Note: the PDK is modified. The flow below ran on ASAP7 with modified .lib files, in which the cells' delays, pin capacitances and power were randomly rescaled. The results are therefore not those of the original ASAP7. The other PDK files (.lef, .gds, wire RC) are unchanged.

`config.mk`:
```
export PLATFORM = asap7
export DESIGN_NAME = mem_access_unit
export DESIGN_NICKNAME = d
export VERILOG_FILES = /design/src/rtl/mem_access_unit.sv
export SDC_FILE = /design/constraint.sdc
export NUM_CORES = 1
export LEC_CHECK = 0
export BUFFER_PORTS_ARGS = -buffer_cell BUFx2_ASAP7_75t_R
export CORE_MARGIN = 3
export CORE_UTILIZATION = 45
export CORNER = TC
export CTS_BUF_LIST = BUFx8_ASAP7_75t_R BUFx16f_ASAP7_75t_R
export DETAILED_ROUTE_END_ITERATION = 6
export HOLD_SLACK_MARGIN = 10.0
export MAX_ROUTING_LAYER = M5
export PLACE_DENSITY = 0.68
export SYNTH_ARGS = -nofsm -noshare
export SYNTH_HDL_FRONTEND = slang
export SYNTH_SLANG_ARGS = --single-unit
export TC_NLDM_LIB_FILES = /design/modified/asap7sc7p5t_AO_RVT_TT_nldm_211120.lib /design/modified/asap7sc7p5t_INVBUF_RVT_TT_nldm_220122.lib /design/modified/asap7sc7p5t_OA_RVT_TT_nldm_211120.lib /design/modified/asap7sc7p5t_SIMPLE_RVT_TT_nldm_211120.lib /design/modified/asap7sc7p5t_SEQ_RVT_TT_nldm_220123.lib
```
`constraint.sdc`:
```
# times in ps, capacitances in fF
create_clock -name clk -period 580 [get_ports clk]
set_input_delay 116 -clock clk [delete_from_list [all_inputs] [get_ports clk]]
set_output_delay 116 -clock clk [all_outputs]
set_load 10 [all_outputs]
```
`src/rtl/mem_access_unit.sv`:
```
// Load/store unit between execute and writeback: one outstanding data-memory
// access with alignment check, ack timeout, store lane packing and load extension.
module mem_access_unit #(
    parameter int unsigned ACK_TIMEOUT = 16
) (
    input  logic        clk,
    input  logic        rst_n,
    input  logic        in_valid,
    output logic        in_ready,
    input  logic [5:0]  instr_id,
    input  logic [31:0] alu_result,
    input  logic [31:0] store_data,
    input  logic [4:0]  rd_addr,
    output logic        dmem_req,
    output logic        dmem_we,
    output logic [31:0] dmem_addr,
    output logic [31:0] dmem_wdata,
    output logic [3:0]  dmem_wstrb,
    input  logic        dmem_ack,
    input  logic [31:0] dmem_rdata,
    output logic        out_valid,
    output logic [4:0]  out_rd,
    output logic [31:0] out_data,
    output logic        out_we,
    output logic        misaligned,
    output logic        bus_err
);

    localparam logic [5:0] INSTR_LB  = 6'h10;
    localparam logic [5:0] INSTR_LH  = 6'h11;
    localparam logic [5:0] INSTR_LW  = 6'h12;
    localparam logic [5:0] INSTR_LBU = 6'h13;
    localparam logic [5:0] INSTR_LHU = 6'h14;
    localparam logic [5:0] INSTR_SB  = 6'h18;
    localparam logic [5:0] INSTR_SH  = 6'h19;
    localparam logic [5:0] INSTR_SW  = 6'h1A;

    localparam logic [7:0] CNT_LAST = 8'(ACK_TIMEOUT - 1);

    typedef enum logic [1:0] {
        IDLE,
        WAIT_ACK,
        RESP
    } state_t;

    function automatic logic is_load(input logic [5:0] id);
        return (id == INSTR_LB) || (id == INSTR_LH) || (id == INSTR_LW) ||
               (id == INSTR_LBU) || (id == INSTR_LHU);
    endfunction

    function automatic logic is_store(input logic [5:0] id);
        return (id == INSTR_SB) || (id == INSTR_SH) || (id == INSTR_SW);
    endfunction

    function automatic logic is_misaligned(input logic [5:0] id, input logic [1:0] lo);
        logic half;
        logic word;
        half = (id == INSTR_LH) || (id == INSTR_LHU) || (id == INSTR_SH);
        word = (id == INSTR_LW) || (id == INSTR_SW);
        return (half && lo[0]) || (word && (lo != 2'b00));
    endfunction

    function automatic logic [31:0] load_ext(input logic [5:0] id, input logic [1:0] lane,
                                             input logic [31:0] d);
        logic [7:0]  b;
        logic [15:0] h;
        case (lane)
            2'd0:    b = d[7:0];
            2'd1:    b = d[15:8];
            2'd2:    b = d[23:16];
            default: b = d[31:24];
        endcase
        h = lane[1] ? d[31:16] : d[15:0];
        case (id)
            INSTR_LB:  return {{24{b[7]}}, b};
            INSTR_LBU: return {24'h0, b};
            INSTR_LH:  return {{16{h[15]}}, h};
            INSTR_LHU: return {16'h0, h};
            default:   return d;
        endcase
    endfunction

    state_t      state_q, state_d;
    logic [7:0]  cnt_q, cnt_d;
    logic [5:0]  instr_q, instr_d;
    logic [1:0]  lane_q, lane_d;
    logic        req_q, req_d;
    logic        we_q, we_d;
    logic [31:0] addr_q, addr_d;
    logic [31:0] wdata_q, wdata_d;
    logic [3:0]  wstrb_q, wstrb_d;
    logic        out_valid_q, out_valid_d;
    logic [4:0]  out_rd_q, out_rd_d;
    logic [31:0] out_data_q, out_data_d;
    logic        out_we_q, out_we_d;
    logic        mis_q, mis_d;
    logic        berr_q, berr_d;

    always_comb begin
        state_d     = state_q;
        cnt_d       = cnt_q;
        instr_d     = instr_q;
        lane_d      = lane_q;
        req_d       = req_q;
        we_d        = we_q;
        addr_d      = addr_q;
        wdata_d     = wdata_q;
        wstrb_d     = wstrb_q;
        out_rd_d    = out_rd_q;
        out_data_d  = out_data_q;
        out_valid_d = 1'b0;
        out_we_d    = 1'b0;
        mis_d       = 1'b0;
        berr_d      = 1'b0;

        case (state_q)
            IDLE: begin
                if (in_valid) begin
                    instr_d  = instr_id;
                    lane_d   = alu_result[1:0];
                    out_rd_d = rd_addr;
                    if (!is_load(instr_id) && !is_store(instr_id)) begin
                        state_d     = RESP;
                        out_valid_d = 1'b1;
                        out_data_d  = alu_result;
                        out_we_d    = (rd_addr != 5'd0);
                    end else if (is_misaligned(instr_id, alu_result[1:0])) begin
                        state_d     = RESP;
                        out_valid_d = 1'b1;
                        mis_d       = 1'b1;
                    end else begin
                        state_d = WAIT_ACK;
                        cnt_d   = '0;
                        req_d   = 1'b1;
                        we_d    = is_store(instr_id);
                        addr_d  = {alu_result[31:2], 2'b00};
                        case (instr_id)
                            INSTR_SB: begin
                                wdata_d = {4{store_data[7:0]}};
                                wstrb_d = 4'b0001 << alu_result[1:0];
                            end
                            INSTR_SH: begin
                                wdata_d = {2{store_data[15:0]}};
                                wstrb_d = alu_result[1] ? 4'b1100 : 4'b0011;
                            end
                            INSTR_SW: begin
                                wdata_d = store_data;
                                wstrb_d = 4'b1111;
                            end
                            default: begin
                                wdata_d = '0;
                                wstrb_d = '0;
                            end
                        endcase
                    end
                end
            end
            WAIT_ACK: begin
                // Ack wins over a timeout expiring in the same cycle.
                if (dmem_ack || (cnt_q == CNT_LAST)) begin
                    state_d     = RESP;
                    out_valid_d = 1'b1;
                    req_d       = 1'b0;
                    we_d        = 1'b0;
                    addr_d      = '0;
                    wdata_d     = '0;
                    wstrb_d     = '0;
                    if (!dmem_ack) begin
                        berr_d = 1'b1;
                    end else if (is_load(instr_q)) begin
                        out_data_d = load_ext(instr_q, lane_q, dmem_rdata);
                        out_we_d   = (out_rd_q != 5'd0);
                    end
                end else begin
                    cnt_d = cnt_q + 8'd1;
                end
            end
            default: begin
                state_d = IDLE;
            end
        endcase
    end

    always_ff @(posedge clk or negedge rst_n) begin
        if (!rst_n) begin
            state_q     <= IDLE;
            cnt_q       <= '0;
            instr_q     <= '0;
            lane_q      <= '0;
            req_q       <= 1'b0;
            we_q        <= 1'b0;
            addr_q      <= '0;
            wdata_q     <= '0;
            wstrb_q     <= '0;
            out_valid_q <= 1'b0;
            out_rd_q    <= '0;
            out_data_q  <= '0;
            out_we_q    <= 1'b0;
            mis_q       <= 1'b0;
            berr_q      <= 1'b0;
        end else begin
            state_q     <= state_d;
            cnt_q       <= cnt_d;
            instr_q     <= instr_d;
            lane_q      <= lane_d;
            req_q       <= req_d;
            we_q        <= we_d;
            addr_q      <= addr_d;
            wdata_q     <= wdata_d;
            wstrb_q     <= wstrb_d;
            out_valid_q <= out_valid_d;
            out_rd_q    <= out_rd_d;
            out_data_q  <= out_data_d;
            out_we_q    <= out_we_d;
            mis_q       <= mis_d;
            berr_q      <= berr_d;
        end
    end

    assign in_ready   = (state_q == IDLE);
    assign dmem_req   = req_q;
    assign dmem_we    = we_q;
    assign dmem_addr  = addr_q;
    assign dmem_wdata = wdata_q;
    assign dmem_wstrb = wstrb_q;
    assign out_valid  = out_valid_q;
    assign out_rd     = out_rd_q;
    assign out_data   = out_data_q;
    assign out_we     = out_we_q;
    assign misaligned = mis_q;
    assign bus_err    = berr_q;

endmodule

```
`asap7_excerpts/config.mk`:
```
# Some lines of asap7/config.mk
# The design's config.mk overrides what is set with ?=.
export DONT_USE_CELLS          = *x1p*_ASAP7* *xp*_ASAP7*
export DONT_USE_CELLS          += SDF* ICG*
export IO_PLACER_H             ?= M4
export IO_PLACER_V             ?= M5
export PLACE_DENSITY ?= 0.60
export MIN_ROUTING_LAYER       ?= M2
export MIN_CLK_ROUTING_LAYER   ?= M4
export MAX_ROUTING_LAYER       ?= M7
```
`asap7_excerpts/tech.lef`:
```
# Some lines of asap7/lef/asap7_tech_1x_201209.lef
LAYER M2
  TYPE ROUTING ;
  DIRECTION HORIZONTAL ;
  WIDTH 0.018 ;
  PITCH 0.045 0.036 ;
END M2
LAYER M3
  TYPE ROUTING ;
  DIRECTION VERTICAL ;
  PITCH 0.036 ;
  WIDTH 0.018 ;
END M3
LAYER M4
  TYPE ROUTING ;
  DIRECTION HORIZONTAL ;
  PITCH 0.048 ;
  WIDTH 0.024 ;
END M4
LAYER M5
  TYPE ROUTING ;
  DIRECTION VERTICAL ;
  PITCH 0.048 ;
  WIDTH 0.024 ;
END M5
LAYER M6
  TYPE ROUTING ;
  DIRECTION HORIZONTAL ;
  PITCH 0.064 ;
  WIDTH 0.032 ;
END M6
LAYER M7
  TYPE ROUTING ;
  DIRECTION VERTICAL ;
  PITCH 0.064 ;
  WIDTH 0.032 ;
  TYPE ROUTING ;
  DIRECTION VERTICAL ;
END M7
# Some lines of asap7/lef/asap7sc7p5t_28_R_1x_220121a.lef
SITE asap7sc7p5t
  CLASS CORE ;
  SIZE 0.054 BY 0.270 ;
END asap7sc7p5t
```
`asap7_excerpts/setRC.tcl`:
```
# Some lines of asap7/setRC.tcl
# kohm/um and fF/um, for estimates until the routed wires are extracted.
set_layer_rc -layer M2 -resistance 4.62311E-02 -capacitance 1.84542E-01
set_layer_rc -layer M3 -resistance 3.63251E-02 -capacitance 1.53955E-01
set_layer_rc -layer M4 -resistance 2.03083E-02 -capacitance 1.89434E-01
set_layer_rc -layer M5 -resistance 1.93005E-02 -capacitance 1.71593E-01
set_layer_rc -layer M6 -resistance 1.18619E-02 -capacitance 1.76146E-01
set_layer_rc -layer M7 -resistance 1.25311E-02 -capacitance 1.47030E-01
set_wire_rc -signal -resistance 3.23151E-02 -capacitance 1.73323E-01
set_wire_rc -clock -resistance 5.13971E-02 -capacitance 1.44549E-01
```
`asap7_excerpts/modified/cells.lib`:
```
/* modified .lib (not the original values) */
/* An excerpt, not the whole library; the values are the modified ones that the flow read. It holds,
   for a selection of cell families, the type with the most instances after synthesis of run 1. Some
   cells of the worst setup path after synthesis of run 1 are included. Some of that path's arcs
   have their delay table, with only the index points near the path's slews and loads. Further
   tables are examples, with their first few index points only. All files have the units and
   conditions of the first. Other cells, attributes and tables are omitted. */
/* /design/modified/asap7sc7p5t_AO_RVT_TT_nldm_211120.lib (modified) */
library (asap7sc7p5t_AO_RVT_TT_nldm_211120) {
  delay_model : table_lookup;
  capacitive_load_unit (1,ff);
  leakage_power_unit : "1pW";
  time_unit : "1ps";
  voltage_unit : "1V";
  nom_voltage : 0.7;
  lu_table_template (delay_template_7x7_x1) {
    variable_1 : input_net_transition;
    variable_2 : total_output_net_capacitance;
  }
  power_lut_template (power_template_7x7_x1) {
    variable_1 : input_transition_time;
    variable_2 : total_output_net_capacitance;
  }
  cell (AO21x1_ASAP7_75t_R) {
    area : 0.08748;
    leakage_power () {
      value : 150.453;
    }
    pin (Y) {
      direction : output;
      function : "(A1 * A2) + (B)";
      timing () {
        related_pin : "A1";
        timing_sense : positive_unate;
        timing_type : combinational;
        cell_rise (delay_template_7x7_x1) {
          index_1 ("5, 10");
          index_2 ("0.72, 1.44");
          values ( \
            "11.7799, 14.092", \
            "12.5627, 14.8737" \
          );
        }
      }
      internal_power () {
        related_pin : "B";
        when : "(!A1 * !A2)";
        rise_power (power_template_7x7_x1) {
          index_1 ("5, 10, 20");
          index_2 ("0.72, 1.44, 2.88");
          values ( \
            "0.100061, 0.104075, 0.107361", \
            "0.0959429, 0.0997296, 0.103136", \
            "0.0919076, 0.0950991, 0.099398" \
          );
        }
      }
    }
    pin (A1) {
      direction : input;
      capacitance : 0.422579;
    }
    pin (A2) {
      direction : input;
      capacitance : 0.433215;
    }
    pin (B) {
      direction : input;
      capacitance : 0.43376;
    }
  }
}
/* /design/modified/asap7sc7p5t_INVBUF_RVT_TT_nldm_220122.lib (modified) */
library (asap7sc7p5t_INVBUF_RVT_TT_nldm_211120) {
  lu_table_template (delay_template_7x7_x1) {
    variable_1 : input_net_transition;
    variable_2 : total_output_net_capacitance;
  }
  power_lut_template (power_template_7x7_x1) {
    variable_1 : input_transition_time;
    variable_2 : total_output_net_capacitance;
  }
  cell (BUFx2_ASAP7_75t_R) {
    area : 0.0729;
    leakage_power () {
      value : 332.879;
    }
    pin (Y) {
      direction : output;
      function : "A";
      internal_power () {
        related_pin : "A";
        rise_power (power_template_7x7_x1) {
          index_1 ("5, 10, 20");
          index_2 ("1.44, 2.88, 5.76");
          values ( \
            "0.135559, 0.142041, 0.147895", \
            "0.132715, 0.13866, 0.145289", \
            "0.126798, 0.130592, 0.134849" \
          );
        }
      }
    }
    pin (A) {
      direction : input;
      capacitance : 0.443452;
    }
  }
  cell (BUFx3_ASAP7_75t_R) {
    area : 0.08748;
    pin (Y) {
      direction : output;
      function : "A";
      timing () {
        related_pin : "A";
        timing_sense : positive_unate;
        timing_type : combinational;
        cell_rise (delay_template_7x7_x1) {
          index_1 ("20, 40");
          index_2 ("5.76, 11.52");
          values ( \
            "19.4119, 25.0281", \
            "23.2772, 28.9642" \
          );
        }
      }
    }
    pin (A) {
      direction : input;
      capacitance : 0.52256;
    }
  }
  cell (BUFx6f_ASAP7_75t_R) {
    area : 0.1458;
    pin (Y) {
      direction : output;
      function : "A";
      timing () {
        related_pin : "A";
        timing_sense : positive_unate;
        timing_type : combinational;
        cell_fall (delay_template_7x7_x1) {
          index_1 ("5, 10, 20");
          index_2 ("2.88, 5.76, 11.52");
          values ( \
            "11.4162, 13.0351, 15.7422", \
            "12.7338, 14.3541, 17.0666", \
            "15.3075, 16.9048, 19.6176" \
          );
        }
      }
    }
    pin (A) {
      direction : input;
      capacitance : 0.998382;
    }
  }
  cell (INVx1_ASAP7_75t_R) {
    area : 0.04374;
    leakage_power () {
      value : 135.571;
    }
    pin (Y) {
      direction : output;
      function : "!A";
    }
    pin (A) {
      direction : input;
      capacitance : 0.526939;
    }
  }
  cell (INVx2_ASAP7_75t_R) {
    area : 0.05832;
    pin (Y) {
      direction : output;
      function : "!A";
      timing () {
        related_pin : "A";
        timing_sense : negative_unate;
        timing_type : combinational;
        cell_rise (delay_template_7x7_x1) {
          index_1 ("20, 40, 80");
          index_2 ("1.44, 2.88, 5.76, 11.52");
          values ( \
            "9.96363, 13.3373, 18.7024, 28.9016", \
            "13.382, 18.0752, 25.0301, 35.6402", \
            "18.0224, 24.5183, 34.2903, 48.4821" \
          );
        }
      }
    }
    pin (A) {
      direction : input;
      capacitance : 1.01389;
    }
  }
}
/* /design/modified/asap7sc7p5t_OA_RVT_TT_nldm_211120.lib (modified) */
library (asap7sc7p5t_OA_RVT_TT_nldm_211120) {
  lu_table_template (delay_template_7x7_x1) {
    variable_1 : input_net_transition;
    variable_2 : total_output_net_capacitance;
  }
  cell (OA211x2_ASAP7_75t_R) {
    area : 0.11664;
    leakage_power () {
      value : 190.135;
    }
    pin (Y) {
      direction : output;
      function : "(A1 * B * C) + (A2 * B * C)";
    }
    pin (A1) {
      direction : input;
      capacitance : 0.502735;
    }
    pin (A2) {
      direction : input;
      capacitance : 0.532415;
    }
    pin (B) {
      direction : input;
      capacitance : 0.405626;
    }
    pin (C) {
      direction : input;
      capacitance : 0.416588;
    }
  }
  cell (OA21x2_ASAP7_75t_R) {
    area : 0.10206;
    pin (Y) {
      direction : output;
      function : "(A1 * B) + (A2 * B)";
      timing () {
        related_pin : "A2";
        timing_sense : positive_unate;
        timing_type : combinational;
        cell_rise (delay_template_7x7_x1) {
          index_1 ("10, 20, 40");
          index_2 ("1.44, 2.88, 5.76");
          values ( \
            "21.5197, 25.12, 31.3528", \
            "24.5799, 28.2131, 34.4398", \
            "29.8487, 33.5318, 39.8048" \
          );
        }
        cell_fall (delay_template_7x7_x1) {
          index_1 ("5, 10");
          index_2 ("1.44, 2.88, 5.76, 11.52");
          values ( \
            "23.2746, 26.6588, 32.2842, 42.165", \
            "24.6105, 28.0058, 33.6171, 43.5267" \
          );
        }
      }
    }
    pin (A1) {
      direction : input;
      capacitance : 0.571325;
    }
    pin (A2) {
      direction : input;
      capacitance : 0.602438;
    }
    pin (B) {
      direction : input;
      capacitance : 0.589834;
    }
  }
}
/* /design/modified/asap7sc7p5t_SIMPLE_RVT_TT_nldm_211120.lib (modified) */
library (asap7sc7p5t_SIMPLE_RVT_TT_nldm_211120) {
  lu_table_template (delay_template_7x7_x1) {
    variable_1 : input_net_transition;
    variable_2 : total_output_net_capacitance;
  }
  cell (AND2x2_ASAP7_75t_R) {
    area : 0.08748;
    leakage_power () {
      value : 212.696;
    }
    pin (Y) {
      direction : output;
      function : "(A * B)";
      timing () {
        related_pin : "A";
        timing_sense : positive_unate;
        timing_type : combinational;
        cell_rise (delay_template_7x7_x1) {
          index_1 ("5, 10, 20");
          index_2 ("1.44, 2.88");
          values ( \
            "19.2292, 22.775", \
            "20.4278, 23.963", \
            "22.7123, 26.2414" \
          );
        }
      }
    }
    pin (A) {
      direction : input;
      capacitance : 0.357661;
    }
    pin (B) {
      direction : input;
      capacitance : 0.389478;
    }
  }
  cell (NAND2x1_ASAP7_75t_R) {
    area : 0.08748;
    leakage_power () {
      value : 204.368;
    }
    pin (Y) {
      direction : output;
      function : "(!A) + (!B)";
      timing () {
        related_pin : "A";
        timing_sense : negative_unate;
        timing_type : combinational;
        cell_rise (delay_template_7x7_x1) {
          index_1 ("5, 10, 20");
          index_2 ("0.72, 1.44, 2.88");
          values ( \
            "9.54693, 12.274, 17.593", \
            "11.1251, 13.9417, 19.2429", \
            "14.4906, 17.2541, 22.6211" \
          );
        }
      }
    }
    pin (A) {
      direction : input;
      capacitance : 1.00999;
    }
    pin (B) {
      direction : input;
      capacitance : 1.01014;
    }
  }
  cell (NOR2x1_ASAP7_75t_R) {
    area : 0.08748;
    leakage_power () {
      value : 128.018;
    }
    pin (Y) {
      direction : output;
      function : "(!A * !B)";
      timing () {
        related_pin : "A";
        timing_sense : negative_unate;
        timing_type : combinational;
        cell_rise (delay_template_7x7_x1) {
          index_1 ("5, 10");
          index_2 ("0.72, 1.44, 2.88");
          values ( \
            "10.3507, 13.4797, 19.6439", \
            "12.0276, 15.1813, 21.3775" \
          );
        }
      }
    }
    pin (A) {
      direction : input;
      capacitance : 1.09148;
    }
    pin (B) {
      direction : input;
      capacitance : 1.10873;
    }
  }
  cell (OR3x1_ASAP7_75t_R) {
    area : 0.08748;
    leakage_power () {
      value : 253.881;
    }
    pin (Y) {
      direction : output;
      function : "(A) + (B) + (C)";
    }
    pin (A) {
      direction : input;
      capacitance : 0.437717;
    }
    pin (B) {
      direction : input;
      capacitance : 0.409266;
    }
    pin (C) {
      direction : input;
      capacitance : 0.409478;
    }
  }
  cell (OR4x1_ASAP7_75t_R) {
    area : 0.10206;
    pin (Y) {
      direction : output;
      function : "(A) + (B) + (C) + (D)";
      timing () {
        related_pin : "A";
        timing_sense : positive_unate;
        timing_type : combinational;
        cell_fall (delay_template_7x7_x1) {
          index_1 ("10, 20, 40");
          index_2 ("2.88, 5.76");
          values ( \
            "32.8508, 41.2365", \
            "34.6087, 43.0036", \
            "38.9043, 47.3059" \
          );
        }
      }
    }
    pin (A) {
      direction : input;
      capacitance : 0.441169;
    }
    pin (B) {
      direction : input;
      capacitance : 0.408373;
    }
    pin (C) {
      direction : input;
      capacitance : 0.405355;
    }
    pin (D) {
      direction : input;
      capacitance : 0.419752;
    }
  }
  cell (TIEHIx1_ASAP7_75t_R) {
    area : 0.04374;
    leakage_power () {
      value : 2.28853;
    }
    pin (H) {
      direction : output;
      function : "1";
    }
  }
  cell (XOR2x2_ASAP7_75t_R) {
    area : 0.16038;
    leakage_power () {
      value : 559.95;
    }
    pin (Y) {
      direction : output;
      function : "(A * !B) + (!A * B)";
      timing () {
        related_pin : "A";
        timing_sense : positive_unate;
        timing_type : combinational;
        when : "!B";
        cell_rise (delay_template_7x7_x1) {
          index_1 ("5, 10, 20");
          index_2 ("1.44, 2.88");
          values ( \
            "14.7823, 17.2893", \
            "15.5564, 18.0617", \
            "16.9918, 19.4854" \
          );
        }
      }
    }
    pin (A) {
      direction : input;
      capacitance : 0.672211;
    }
    pin (B) {
      direction : input;
      capacitance : 0.709583;
    }
  }
}
/* /design/modified/asap7sc7p5t_SEQ_RVT_TT_nldm_220123.lib (modified) */
library (asap7sc7p5t_SEQ_RVT_TT_nldm_220123) {
  lu_table_template (delay_template_7x7) {
    variable_1 : input_net_transition;
    variable_2 : total_output_net_capacitance;
  }
  power_lut_template (passive_power_template_7x1) {
    variable_1 : input_transition_time;
  }
  cell (DFFASRHQNx1_ASAP7_75t_R) {
    area : 0.37908;
    leakage_power () {
      value : 637.707;
    }
    pin (QN) {
      direction : output;
      function : "IQN";
      timing () {
        related_pin : "CLK";
        timing_sense : non_unate;
        timing_type : rising_edge;
        cell_rise (delay_template_7x7) {
          index_1 ("5, 10, 20");
          index_2 ("0.72, 1.44, 2.88");
          values ( \
            "57.9532, 63.814, 73.4518", \
            "59.9021, 65.761, 75.4054", \
            "63.6937, 69.5722, 79.2061" \
          );
        }
      }
    }
    pin (CLK) {
      direction : input;
      capacitance : 0.41198;
      internal_power () {
        when : "(!D * !RESETN * !SETN * !QN)";
        rise_power (passive_power_template_7x1) {
          index_1 ("5, 10");
          values ( \
            "0.341778, 0.338058" \
          );
        }
      }
    }
    pin (D) {
      direction : input;
      capacitance : 0.499894;
    }
    pin (RESETN) {
      direction : input;
      capacitance : 0.658413;
    }
    pin (SETN) {
      direction : input;
      capacitance : 0.960711;
    }
    ff (IQN,IQNN) {
      clear : "!SETN";
      clocked_on : "CLK";
      next_state : "!D";
      preset : "!RESETN";
    }
  }
}
```
The following results are with the modified .lib, not the original.
# The excerpt's cells in the synthesized netlist of run 1

Cells by type:

| cell type                     | number | area (um^2) |
|---|---|---|
| INVx1                         | 128    | 5.599 |
| DFFASRHQNx1                   | 127    | 48.143 |
| AO21x1                        | 121    | 10.585 |
| BUFx2                         | 120    | 8.748 |
| AND2x2                        | 55     | 4.811 |
| OA211x2                       | 27     | 3.149 |
| OA21x2                        | 27     | 2.756 |
| BUFx3                         | 25     | 2.187 |
| NAND2x1                       | 10     | 0.875 |
| BUFx6f                        | 8      | 1.166 |
| NOR2x1                        | 7      | 0.612 |
| OR3x1                         | 6      | 0.525 |
| OR4x1                         | 4      | 0.408 |
| XOR2x2                        | 2      | 0.321 |
| INVx2                         | 1      | 0.058 |
| TIEHIx1                       | 1      | 0.044 |
| types not in the excerpt (19) | 149    | 18.662 |
| total                         | 818    | 108.650 |

# Cell delays on the worst setup path before layout of run 1

No wires, ideal clock.

Kind: in2reg
Arrival at the input port: 116.0 ps

Arcs:

| cell type | pins    | transitions  | input slew (ps) | fanout | output load (fF) | cell delay (ps) |
|---|---|---|---|---|---|---|
| BUFx6f    | A -> Y  | fall -> fall | 0.0             | 6      | 3.68             | 10.5 |
| OA21x2    | A2 -> Y | fall -> fall | 6.4             | 1      | 0.60             | 21.7 |
| OA21x2    | A2 -> Y | fall -> fall | 8.4             | 2      | 0.99             | 23.1 |
| OA21x2    | A2 -> Y | fall -> fall | 9.6             | 5      | 2.90             | 27.9 |
| OR4x1     | A -> Y  | fall -> fall | 15.9            | 6      | 3.31             | 35.1 |
| INVx2     | A -> Y  | fall -> rise | 23.9            | 9      | 4.80             | 18.0 |
| BUFx3     | A -> Y  | rise -> rise | 23.1            | 10     | 6.01             | 20.3 |
| OA21x2    | A2 -> Y | rise -> rise | 15.8            | 1      | 0.50             | 20.9 |

Arrival time: 293.6 ps
Data required time: 558.2 ps
Setup slack: 264.5 ps

The following results are with the modified .lib, not the original.
==> impl_metrics.tcl, run 1 <==
set metrics [dict create \
    status "completed" \
    finalCritPeriodShare 0.667 \
    nFillCells 1298 \
    nNetsFinal 1148 \
    grt_max_degree 77 \
    crit_path_end_kind "flop" \
    seq_area_frac_synth 0.443 \
    worstPathMaxFanout 36 \
    regArea_sq_um 48.1 \
    path_buf_inv 1 \
    cts.root.buffer_cell "BUFx8" \
    yosysMostFrequentCell "INVx1" \
    syn-cell-area_sq_um 109 \
    fp.dieW_um 21.5 \
    ant_nets 0 \
    hold_viol 0 \
    multi_input_area_sq_um 42.7 \
    ys_types 35 \
    hpwlAfterDp_mm 2.51 \
    drive_gt1_frac 0.367 \
    gr-total-overflow 0 \
    relSlewSlack 0.454 \
    row_count 56 \
    area_growth_pct 18.5 \
    cts.sinks 127 \
    setup_tns_ps 0 \
    route.detailed.drc 0 \
    grt_first_pass_wirelength_mm 4.70 \
    wl_per_cell_um 2.79 \
    postCtsSetupBuffers 0 \
    setup_viol 0 \
    synth.area.top_cells "DFFASRHQNx1, AO21x1, BUFx2, INVx1, AND2x2" \
    yosys_warnings 1 \
    hold_depth 1 \
    cts_buffers 17 \
    ff2ff_setup_slack_ps 193 \
    yosys.area.top_type "DFFASRHQNx1" \
    drv_cap 0 \
    start_kind "flop" \
    fmax_ghz 2.59 \
    path_clk_slew_ps 8 \
    ioPinCount 223 \
    grt_pass1_vias 7690 \
    slowest_stage "DFFASRHQNx1" \
    max_slew.worst_pin.slew_ps 175 \
    cp.arrival_ps 412 \
    core-area_sq_um 234 \
    start_util 0.464 \
    synth_ff_type "DFFASRHQNx1" \
    worstReg2RegStart "state_q[1]$_DFFE_PN0P_" \
    vias_per_cell 7.25 \
    die-area_sq_um 464 \
    power_mw 1.75 \
    synth_area_per_cell_sq_um 0.133 \
    cts_resized 0 \
    grt_usage 0.107 \
    power-per-cell-area_nw_per_um2 13600 \
    ys_ff_latch 127 \
    min_to "cnt_q[5]$_DFFE_PN0P_" \
    synth_common_cells "INVx1, DFFASRHQNx1, AO21x1" \
    gp_congestion 0.626 \
    critPathTopFamily "simple AND/OR/NAND/NOR gates" \
    timing.rr.end "out_data[7]$_DFFE_PN0P_" \
    p_leak_nw 176 \
    drt_iter0_drc 299 \
    min_from "cnt_q[5]$_DFFE_PN0P_" \
    cpPeakStageDelay_ps 95 \
    detail_route.first_pass.iterations 4 \
    fin_worst_skew_ps 4.29 \
    synth_top_area_frac 0.443 \
    die_y_um 21.5 \
    vias 8422 \
    crit_type "flop to flop" \
    ir_drop_mv 4.70 \
    crit_path_cell_trace "AND2x2 -> AND4x1 -> OAI21x1 -> BUFx3 -> NAND2x1 -> OA21x2" \
    hold_buffers 0 \
    wirelength_mm 3.24 \
    clockBufferDepth 2 \
    syn_inst 818 \
    diodes 0 \
    fin_crit_ps 387 \
    cp_data_required_time_ps 605 \
    insertion_delay_ps 50 \
    min-delay-path-class "flop to flop" \
    portBuffers 220 \
    finalMaxSlewViolations 0 \
    grt_setup_unrepaired "false" \
    h-tree-depth 4 \
    r2r_cells 6 \
    cts_tree "done" \
    synthArstFlopShare 1.00 \
]
## through the flow
stage | hold slack [ps] | setup WS, ps | std cells | instance area, sq um | util
3_5_place_dp | 59.7 | 196 | 1130 | 122 | 0.521
6_report | 59.6 | 193 | 1162 | 129 | 0.549
3_3_place_gp | 59.6 | 204 | 1130 | 122 | 0.521
5_1_grt | 62.3 | 179 | 1162 | 129 | 0.549
2_1_floorplan | 57.4 | 265 | 945 | 114 | -
4_1_cts | 59.5 | 192 | 1162 | 129 | 0.549
## power by group
| group | internal, mW | switching, mW | total (mW) |
|---|---|---|---|
| sequential | 0.481 | 0.0483 | 0.529 |
| clock | 0.169 | 0.116 | 0.285 |
| combinational | 0.325 | 0.610 | 0.935 |
## sequential cells by signal (all words and copies together), names as in the netlist
| register | flops |
|---|---|
| dmem_wdata | 32 |
| out_data | 32 |
| dmem_addr | 30 |
| cnt_q | 8 |
| instr_q | 6 |
| out_rd | 5 |
| dmem_wstrb | 4 |
| lane_q | 2 |
| state_q | 2 |
| bus_err | 1 |
| dmem_req | 1 |
| dmem_we | 1 |
| misaligned | 1 |
| out_valid | 1 |
| out_we | 1 |
## placed cells by master (no fill, tap or decap), drive strengths merged, types with 4 or more instances in the layout
master     instances
AND2              55
AND3              15
AND4               7
AND5               5
AO21             121
AO22              34
AO221             15
AO32              39
AOI21              6
BUF              245
DFFASRHQN        127
INV              142
NAND2             10
NOR2               7
OA21              27
OA211             27
OAI21              5
OR2                5
OR3                6
OR4                4
TIEHI            127
## kinds of logic (layout without fill, tap and decap cells)
kind of cell	Yosys count	count (layout)	synth area share
xor gates and xnor gates	3	3	0.00443
AOI/OAI and AO/OA	286	286	0.288
and+or+nand+nor	118	118	0.100
DFF	127	127	0.443
other	2	129	0.000805
buffers and inverters	282	387	0.163
## metal layers
metal	track usage	vias to the layer above	routed length [um]	share of wire
M3	0.144	655	1360	0.42
M1	-	3021	-	-
M4	0.0590	119	592	0.18
M6	-	0	0	0
M2	0.177	4627	1130	0.35
M5	0.0261	0	161	0.050
M7	-	-	0	0
## how the worst max path moves through the flow
stage                     cells past startpoint                   endpoint  slack [ps]                   start
after detailed placement                      6    out_data[7]$_DFFE_PN0P_         196  state_q[1]$_DFFE_PN0P_
after global placement                        6    out_data[7]$_DFFE_PN0P_         204  state_q[1]$_DFFE_PN0P_
final                                         6    out_data[7]$_DFFE_PN0P_         193  state_q[1]$_DFFE_PN0P_
after floorplan                               8  dmem_addr[10]$_DFFE_PN0P_         265             instr_id[1]
after CTS                                     6    out_data[7]$_DFFE_PN0P_         192  state_q[1]$_DFFE_PN0P_
after global routing                          6    out_data[7]$_DFFE_PN0P_         179  state_q[1]$_DFFE_PN0P_
## layout make-up
type / instances / area share
Multi-Input combinational cell: 407 / 0.331
Tap cell: 112 / 0.0254
Inverter: 129 / 0.0439
Sequential cell: 127 / 0.374
Timing Repair Buffer: 226 / 0.129
Clock buffer: 19 / 0.0439
Tie cell: 129 / 0.0438
Clock inverter: 13 / 0.00838
No activity file was read; power rests on OpenSTA's default activity.
==> run 2: changes to the inputs <==
Settings changed: ABC_AREA set to 1.
Clock period 580 ps to 350 ps, I/O delays scaled along.
The following results are with the modified .lib, not the original.
==> run 2 against run 1 <==
Routed wire length increased by 17%. Non-clock buffer count increased by 25. Setup slack got worse by 140 ps. Maximum frequency increased by 30%. Count of clock-buffer cells in the layout decreased by 1. Via count increased by 24%. Critical path type unchanged. Critical endpoint is now dmem_addr[20]$_DFFE_PN0P_. Highest routed layer unchanged.
==> impl_metrics.tcl, run 2 <==
set metrics [dict create \
    drive_gt1_frac 0.255 \
    portBuffers 220 \
    ant_nets 0 \
    ys_ff_latch 127 \
    ioPinCount 223 \
    max_slew.worst_pin.slew_ps 143 \
    ir_drop_mv 6.70 \
    finalCritPeriodShare 0.847 \
    cts.sinks 127 \
    crit_type "flop to flop" \
    finalMaxSlewViolations 0 \
    syn_inst 1082 \
    finalInstanceArea_sq_um 165 \
    p_seq_frac 0.268 \
    synth.area.top_cells "DFFASRHQNx1, AOI21x1, INVx1, NAND2x1, OAI21x1" \
    grt_pass1_vias 9776 \
    synth_common_cells "INVx1, AOI21x1, DFFASRHQNx1" \
    wl_per_cell_um 2.48 \
    dp_slack_ps 37.3 \
    core-area_sq_um 296 \
    cp.arrival_ps 338 \
    status "completed" \
    internal_power_mw 1.46 \
    fmax_ghz 3.37 \
    fin_ws_ps 53.5 \
    drv_cap 0 \
    p_comb_frac 0.572 \
    p_clk_frac 0.160 \
    area_growth_pct 20.4 \
    grt_first_pass_wirelength_mm 5.72 \
    synth_top_area_frac 0.351 \
    hpwlAfterDp_mm 3.05 \
    vias 10456 \
    setup_tns_ps 0 \
    cts.root.buffer_cell "BUFx8" \
    detail_route.first_pass.iterations 4 \
    hold_buffers 0 \
    grt_max_degree 49 \
    fin_crit_ps 297 \
    synthArstFlopShare 1.00 \
    vias_per_cell 6.81 \
    worstPathMaxFanout 48 \
    die_y_um 23.5 \
    setup_viol 0 \
    synth_ff_type "DFFASRHQNx1" \
    min-delay-path-class "input port to asynchronous set/reset pin" \
    final_common_cell "INVx1" \
    start_util 0.463 \
    power_switching_mw 1.48 \
    grt_usage 0.107 \
    row_count 63 \
    clockBufferDepth 2 \
    fin_worst_skew_ps 5.44 \
    holdWs_ps 19.1 \
    start_kind "flop" \
    grt_setup_unrepaired "false" \
    drt_iter0_drc 196 \
    gr-total-overflow 0 \
    postCtsSetupBuffers 0 \
    synth_area_per_cell_sq_um 0.127 \
    cts_resized 0 \
    yosys.area.top_type "DFFASRHQNx1" \
    mostFrequentLayoutCells "INVx1, BUFx2, AOI21x1" \
    fp.dieW_um 23.5 \
    post_dp_cell_area_sq_um 158 \
    syn-cell-area_sq_um 137 \
    crit_path_end_kind "flop" \
    wirelength_mm 3.80 \
    power-per-cell-area_nw_per_um2 17800 \
    route.detailed.drc 0 \
    nNetsFinal 1509 \
    gp_congestion 0.613 \
    cp_data_required_time_ps 391 \
    cts_tree "done" \
    p_leak_nw 237 \
    relSlewSlack 0.553 \
    power_mw 2.94 \
    yosysMostFrequentCell "INVx1" \
    path_clk_slew_ps 8 \
    h-tree-depth 4 \
    seq_area_frac_synth 0.351 \
    hold_viol 0 \
    ys_types 31 \
    yosys_warnings 1 \
    insertion_delay_ps 52 \
    p_sw_frac 0.505 \
    diodes 0 \
    cts_buffers 17 \
    die-area_sq_um 550 \
]
[run 2: cell count changes after synthesis, moves of 56 or more]
cell	previous run	this run
AOI21x1	6	181
OAI21x1	5	61
NAND2x1	10	107
INVx1	128	240
AO21x1	121	36
BUFx2	120	64
[run 2: worst max-delay path, cell delays in order (launching register included)]
cell	delay, ps
DFFASRHQNx1	84
OR4x1	44
INVx1	15
AOI21x1	14
INVx1	14
AOI21x1	13
BUFx6f	31
OAI21x1	31
NAND2x1	11
[run 2: cell families (layout without fill, tap and decap cells)]
| kind of cell | count (synthesis) | in the layout | synth area share |
|---|---|---|---|
| AO/OA/AOI/OAI | 343 | 343 | 0.315 |
| XOR/XNOR | 3 | 3 | 0.00351 |
| buffers and inverters | 330 | 531 | 0.133 |
| flip-flops | 127 | 127 | 0.351 |
| other | 2 | 129 | 0.000638 |
| AND/OR/NAND/NOR | 277 | 277 | 0.196 |
[run 2: through the flow]
stage | utilization | instances
final | 0.558 | 1536
after global routing | 0.558 | 1536
after CTS | 0.558 | 1536
after detailed placement | 0.536 | 1505
after global placement | 0.536 | 1505
after floorplan | - | 1209
[run 2: final timing paths]
kind                       depth (start not counted)  slack, ps                   endpoint                    start
max                                                8         53  dmem_addr[20]$_DFFE_PN0P_     cnt_q[1]$_DFFE_PN0P_
min reg2reg                                        3         62    out_data[3]$_DFFE_PN0P_  out_data[3]$_DFFE_PN0P_
max reg2reg                                        8         53  dmem_addr[20]$_DFFE_PN0P_     cnt_q[1]$_DFFE_PN0P_
min                                                1         19  dmem_addr[11]$_DFFE_PN0P_                    rst_n
min in group clk                                   2         32     instr_q[4]$_DFFE_PN0P_              instr_id[4]
max in group asynchronous                          2        246    out_data[5]$_DFFE_PN0P_                    rst_n
[run 2: cell type report]
type,instances,area [sq um]
Clock buffer,18,5.48
Clock inverter,13,1.11
Fill cell,1684,131
Inverter,249,11.1
Multi-Input combinational cell,623,70.7
Sequential cell,127,48.1
Tap cell,126,3.67
Tie cell,129,5.64
Timing Repair Buffer,251,19.2
[run 2: per-layer routing]
metal	track usage	vias up	wire, um
M7	-	-	0
M4	0.0419	136	479
M3	0.152	639	1690
M6	-	0	0
M2	0.178	5724	1390
M1	-	3957	-
M5	0.0343	0	248
[run 2: power by group through the flow]
stage               Clock [mW]  Sequential, mW  Combinational (mW)
floorplan                    0           0.784                1.46
global placement             0           0.793                1.69
detailed placement           0           0.795                1.70
CTS                      0.473           0.789                1.70
global route             0.488           0.794                1.77
finish                   0.469           0.788                1.68
==> run 3: changes to the inputs <==
Clock period 350 ps to 270 ps, I/O delays scaled along.
The following results are with the modified .lib, not the original.
==> run 3 against run 2 <==
Maximum frequency is 14% higher. Global-route usage is 0.12 points higher. Routed wire length is 1.1% higher. Count of clock-buffer cells in the layout is 1 higher. Largest cell class unchanged.
==> impl_metrics.tcl, run 3 (synthesis results as in run 2) <==
set metrics [dict create \
    status "completed" \
    insertion_delay_ps 53 \
    vias 10533 \
    dp_slack_ps 17.2 \
    die_y_um 23.5 \
    finalMaxSlewViolations 0 \
    ioPinCount 223 \
    finalCritPeriodShare 0.968 \
    detail_route.first_pass.iterations 4 \
    cts_resized 0 \
    hpwlAfterDp_mm 3.15 \
    h-tree-depth 4 \
    fin_ws_ps 8.74 \
    start_kind "flop" \
    diodes 0 \
    cts_tree "done" \
    wl_m3_mm 1.75 \
    drive_gt1_frac 0.271 \
    ff2ff_setup_slack_ps 9 \
    cts.root.buffer_cell "BUFx8" \
    p_leak_nw 249 \
    dp.cells 1533 \
    crit_type "flop to flop" \
    wl_m4_um 469 \
    m2_length_mm 1.41 \
    path_clk_slew_ps 10 \
    route.detailed.drc 0 \
    fin_util 0.569 \
    nNetsFinal 1540 \
    fmax_ghz 3.83 \
    max_slew.worst_pin.slew_ps 116 \
    clockBufferDepth 2 \
    start_util 0.463 \
    drv_cap 0 \
    grt_pass1_vias 9876 \
    power-per-cell-area_nw_per_um2 23100 \
    cp.arrival_ps 302 \
    hold_viol 0 \
    cts.sinks 127 \
    setup_tns_ps 0 \
    final_common_cell "INVx1" \
    min-delay-path-class "input port to flop" \
    gp_congestion 0.634 \
    worstPathMaxFanout 11 \
    setup_viol 0 \
    area_growth_pct 22.7 \
    relSlewSlack 0.638 \
    core-area_sq_um 296 \
    wirelength_mm 3.85 \
    grt_setup_unrepaired "false" \
    row_count 63 \
    ir_drop_mv 9.77 \
    fin_worst_skew_ps 6.04 \
    wl_per_cell_um 2.45 \
    mostFrequentLayoutCells "INVx1, BUFx2, AOI21x1" \
    drt_iter0_drc 150 \
    die-area_sq_um 550 \
    cp_data_required_time_ps 311 \
    grt_usage 0.109 \
    ant_nets 0 \
    portBuffers 220 \
    grt_max_degree 41 \
    fp.dieW_um 23.5 \
    gr-total-overflow 0 \
    crit_path_end_kind "flop" \
    grt_first_pass_wirelength_mm 5.77 \
    fin_crit_ps 261 \
    fin_cells 1568 \
    cts_buffers 17 \
    vias_per_cell 6.72 \
]
[run 3: changes by cell type in the layout (fill, tap and decap cells not counted)]
cell    change
BUFx2       +2
BUFx3      +23
BUFx6f      +6
BUFx8       +1
INVx3       +1
INVx4       -1
INVx5       +1
INVx6       -1
[run 3: power by group]
part	switching (mW)	total [mW]	internal, mW
registers	0.0611	1.01	0.951
clock network	0.257	0.619	0.362
logic	1.62	2.26	0.642
total	1.94	3.89	1.95
[run 3: final timing paths]
path,start,end,cells past startpoint
hold / removal,instr_id[4],instr_q[4]$_DFFE_PN0P_,2
min in group asynchronous,rst_n,dmem_addr[11]$_DFFE_PN0P_,3
hold reg to reg,out_data[12]$_DFFE_PN0P_,out_data[12]$_DFFE_PN0P_,3
max in group asynchronous,rst_n,out_data[16]$_DFFE_PN0P_,4
setup / recovery,cnt_q[1]$_DFFE_PN0P_,dmem_addr[8]$_DFFE_PN0P_,8
setup reg to reg,cnt_q[1]$_DFFE_PN0P_,dmem_addr[8]$_DFFE_PN0P_,8
[run 3: layer usage]
layer  vias to the layer above  global-route usage  part of all wire
M5                           0              0.0316             0.058
M7                           -                   -                 0
M3                         620               0.158              0.45
M1                        4020                   -                 -
M6                           0                   -                 0
M2                        5745               0.179              0.37
M4                         148              0.0399              0.12
[run 3: critical path, stage by stage (launching register included)]
cell         delay, ps
DFFASRHQNx1         65
OR4x1               41
INVx1               17
AOI21x1             15
INVx1               16
AOI21x1             18
AOI21x1             36
BUFx6f              24
AOI21x1              9
[run 3: cell type report]
type,instances,area [sq um]
clock buffer,19,5.66
clock inverter,13,1.08
fill,1663,128
inverter,249,11.1
multi-input combinational,623,70.7
sequential,127,48.1
tap,126,3.67
tie,129,5.64
timing repair buffer,282,22.3
[run 3: repair_timing]
item	in CTS	in global routing
setup buffers	1	0
hold endpoints to repair	23	1
hold buffers	1	1
endpoints found under the setup margin	1	0
[run 3: metrics by stage]
stage / hold slack, ps / power (mW) / cell area (sq um)
floorplan: 30.1 / 2.91 / 143
finish: 14.9 / 3.89 / 168
detailed placement: 59.1 / 3.30 / 161
CTS: 12.2 / 3.92 / 168
global placement: 59.3 / 3.29 / 161
global route: 12.9 / 4.04 / 168
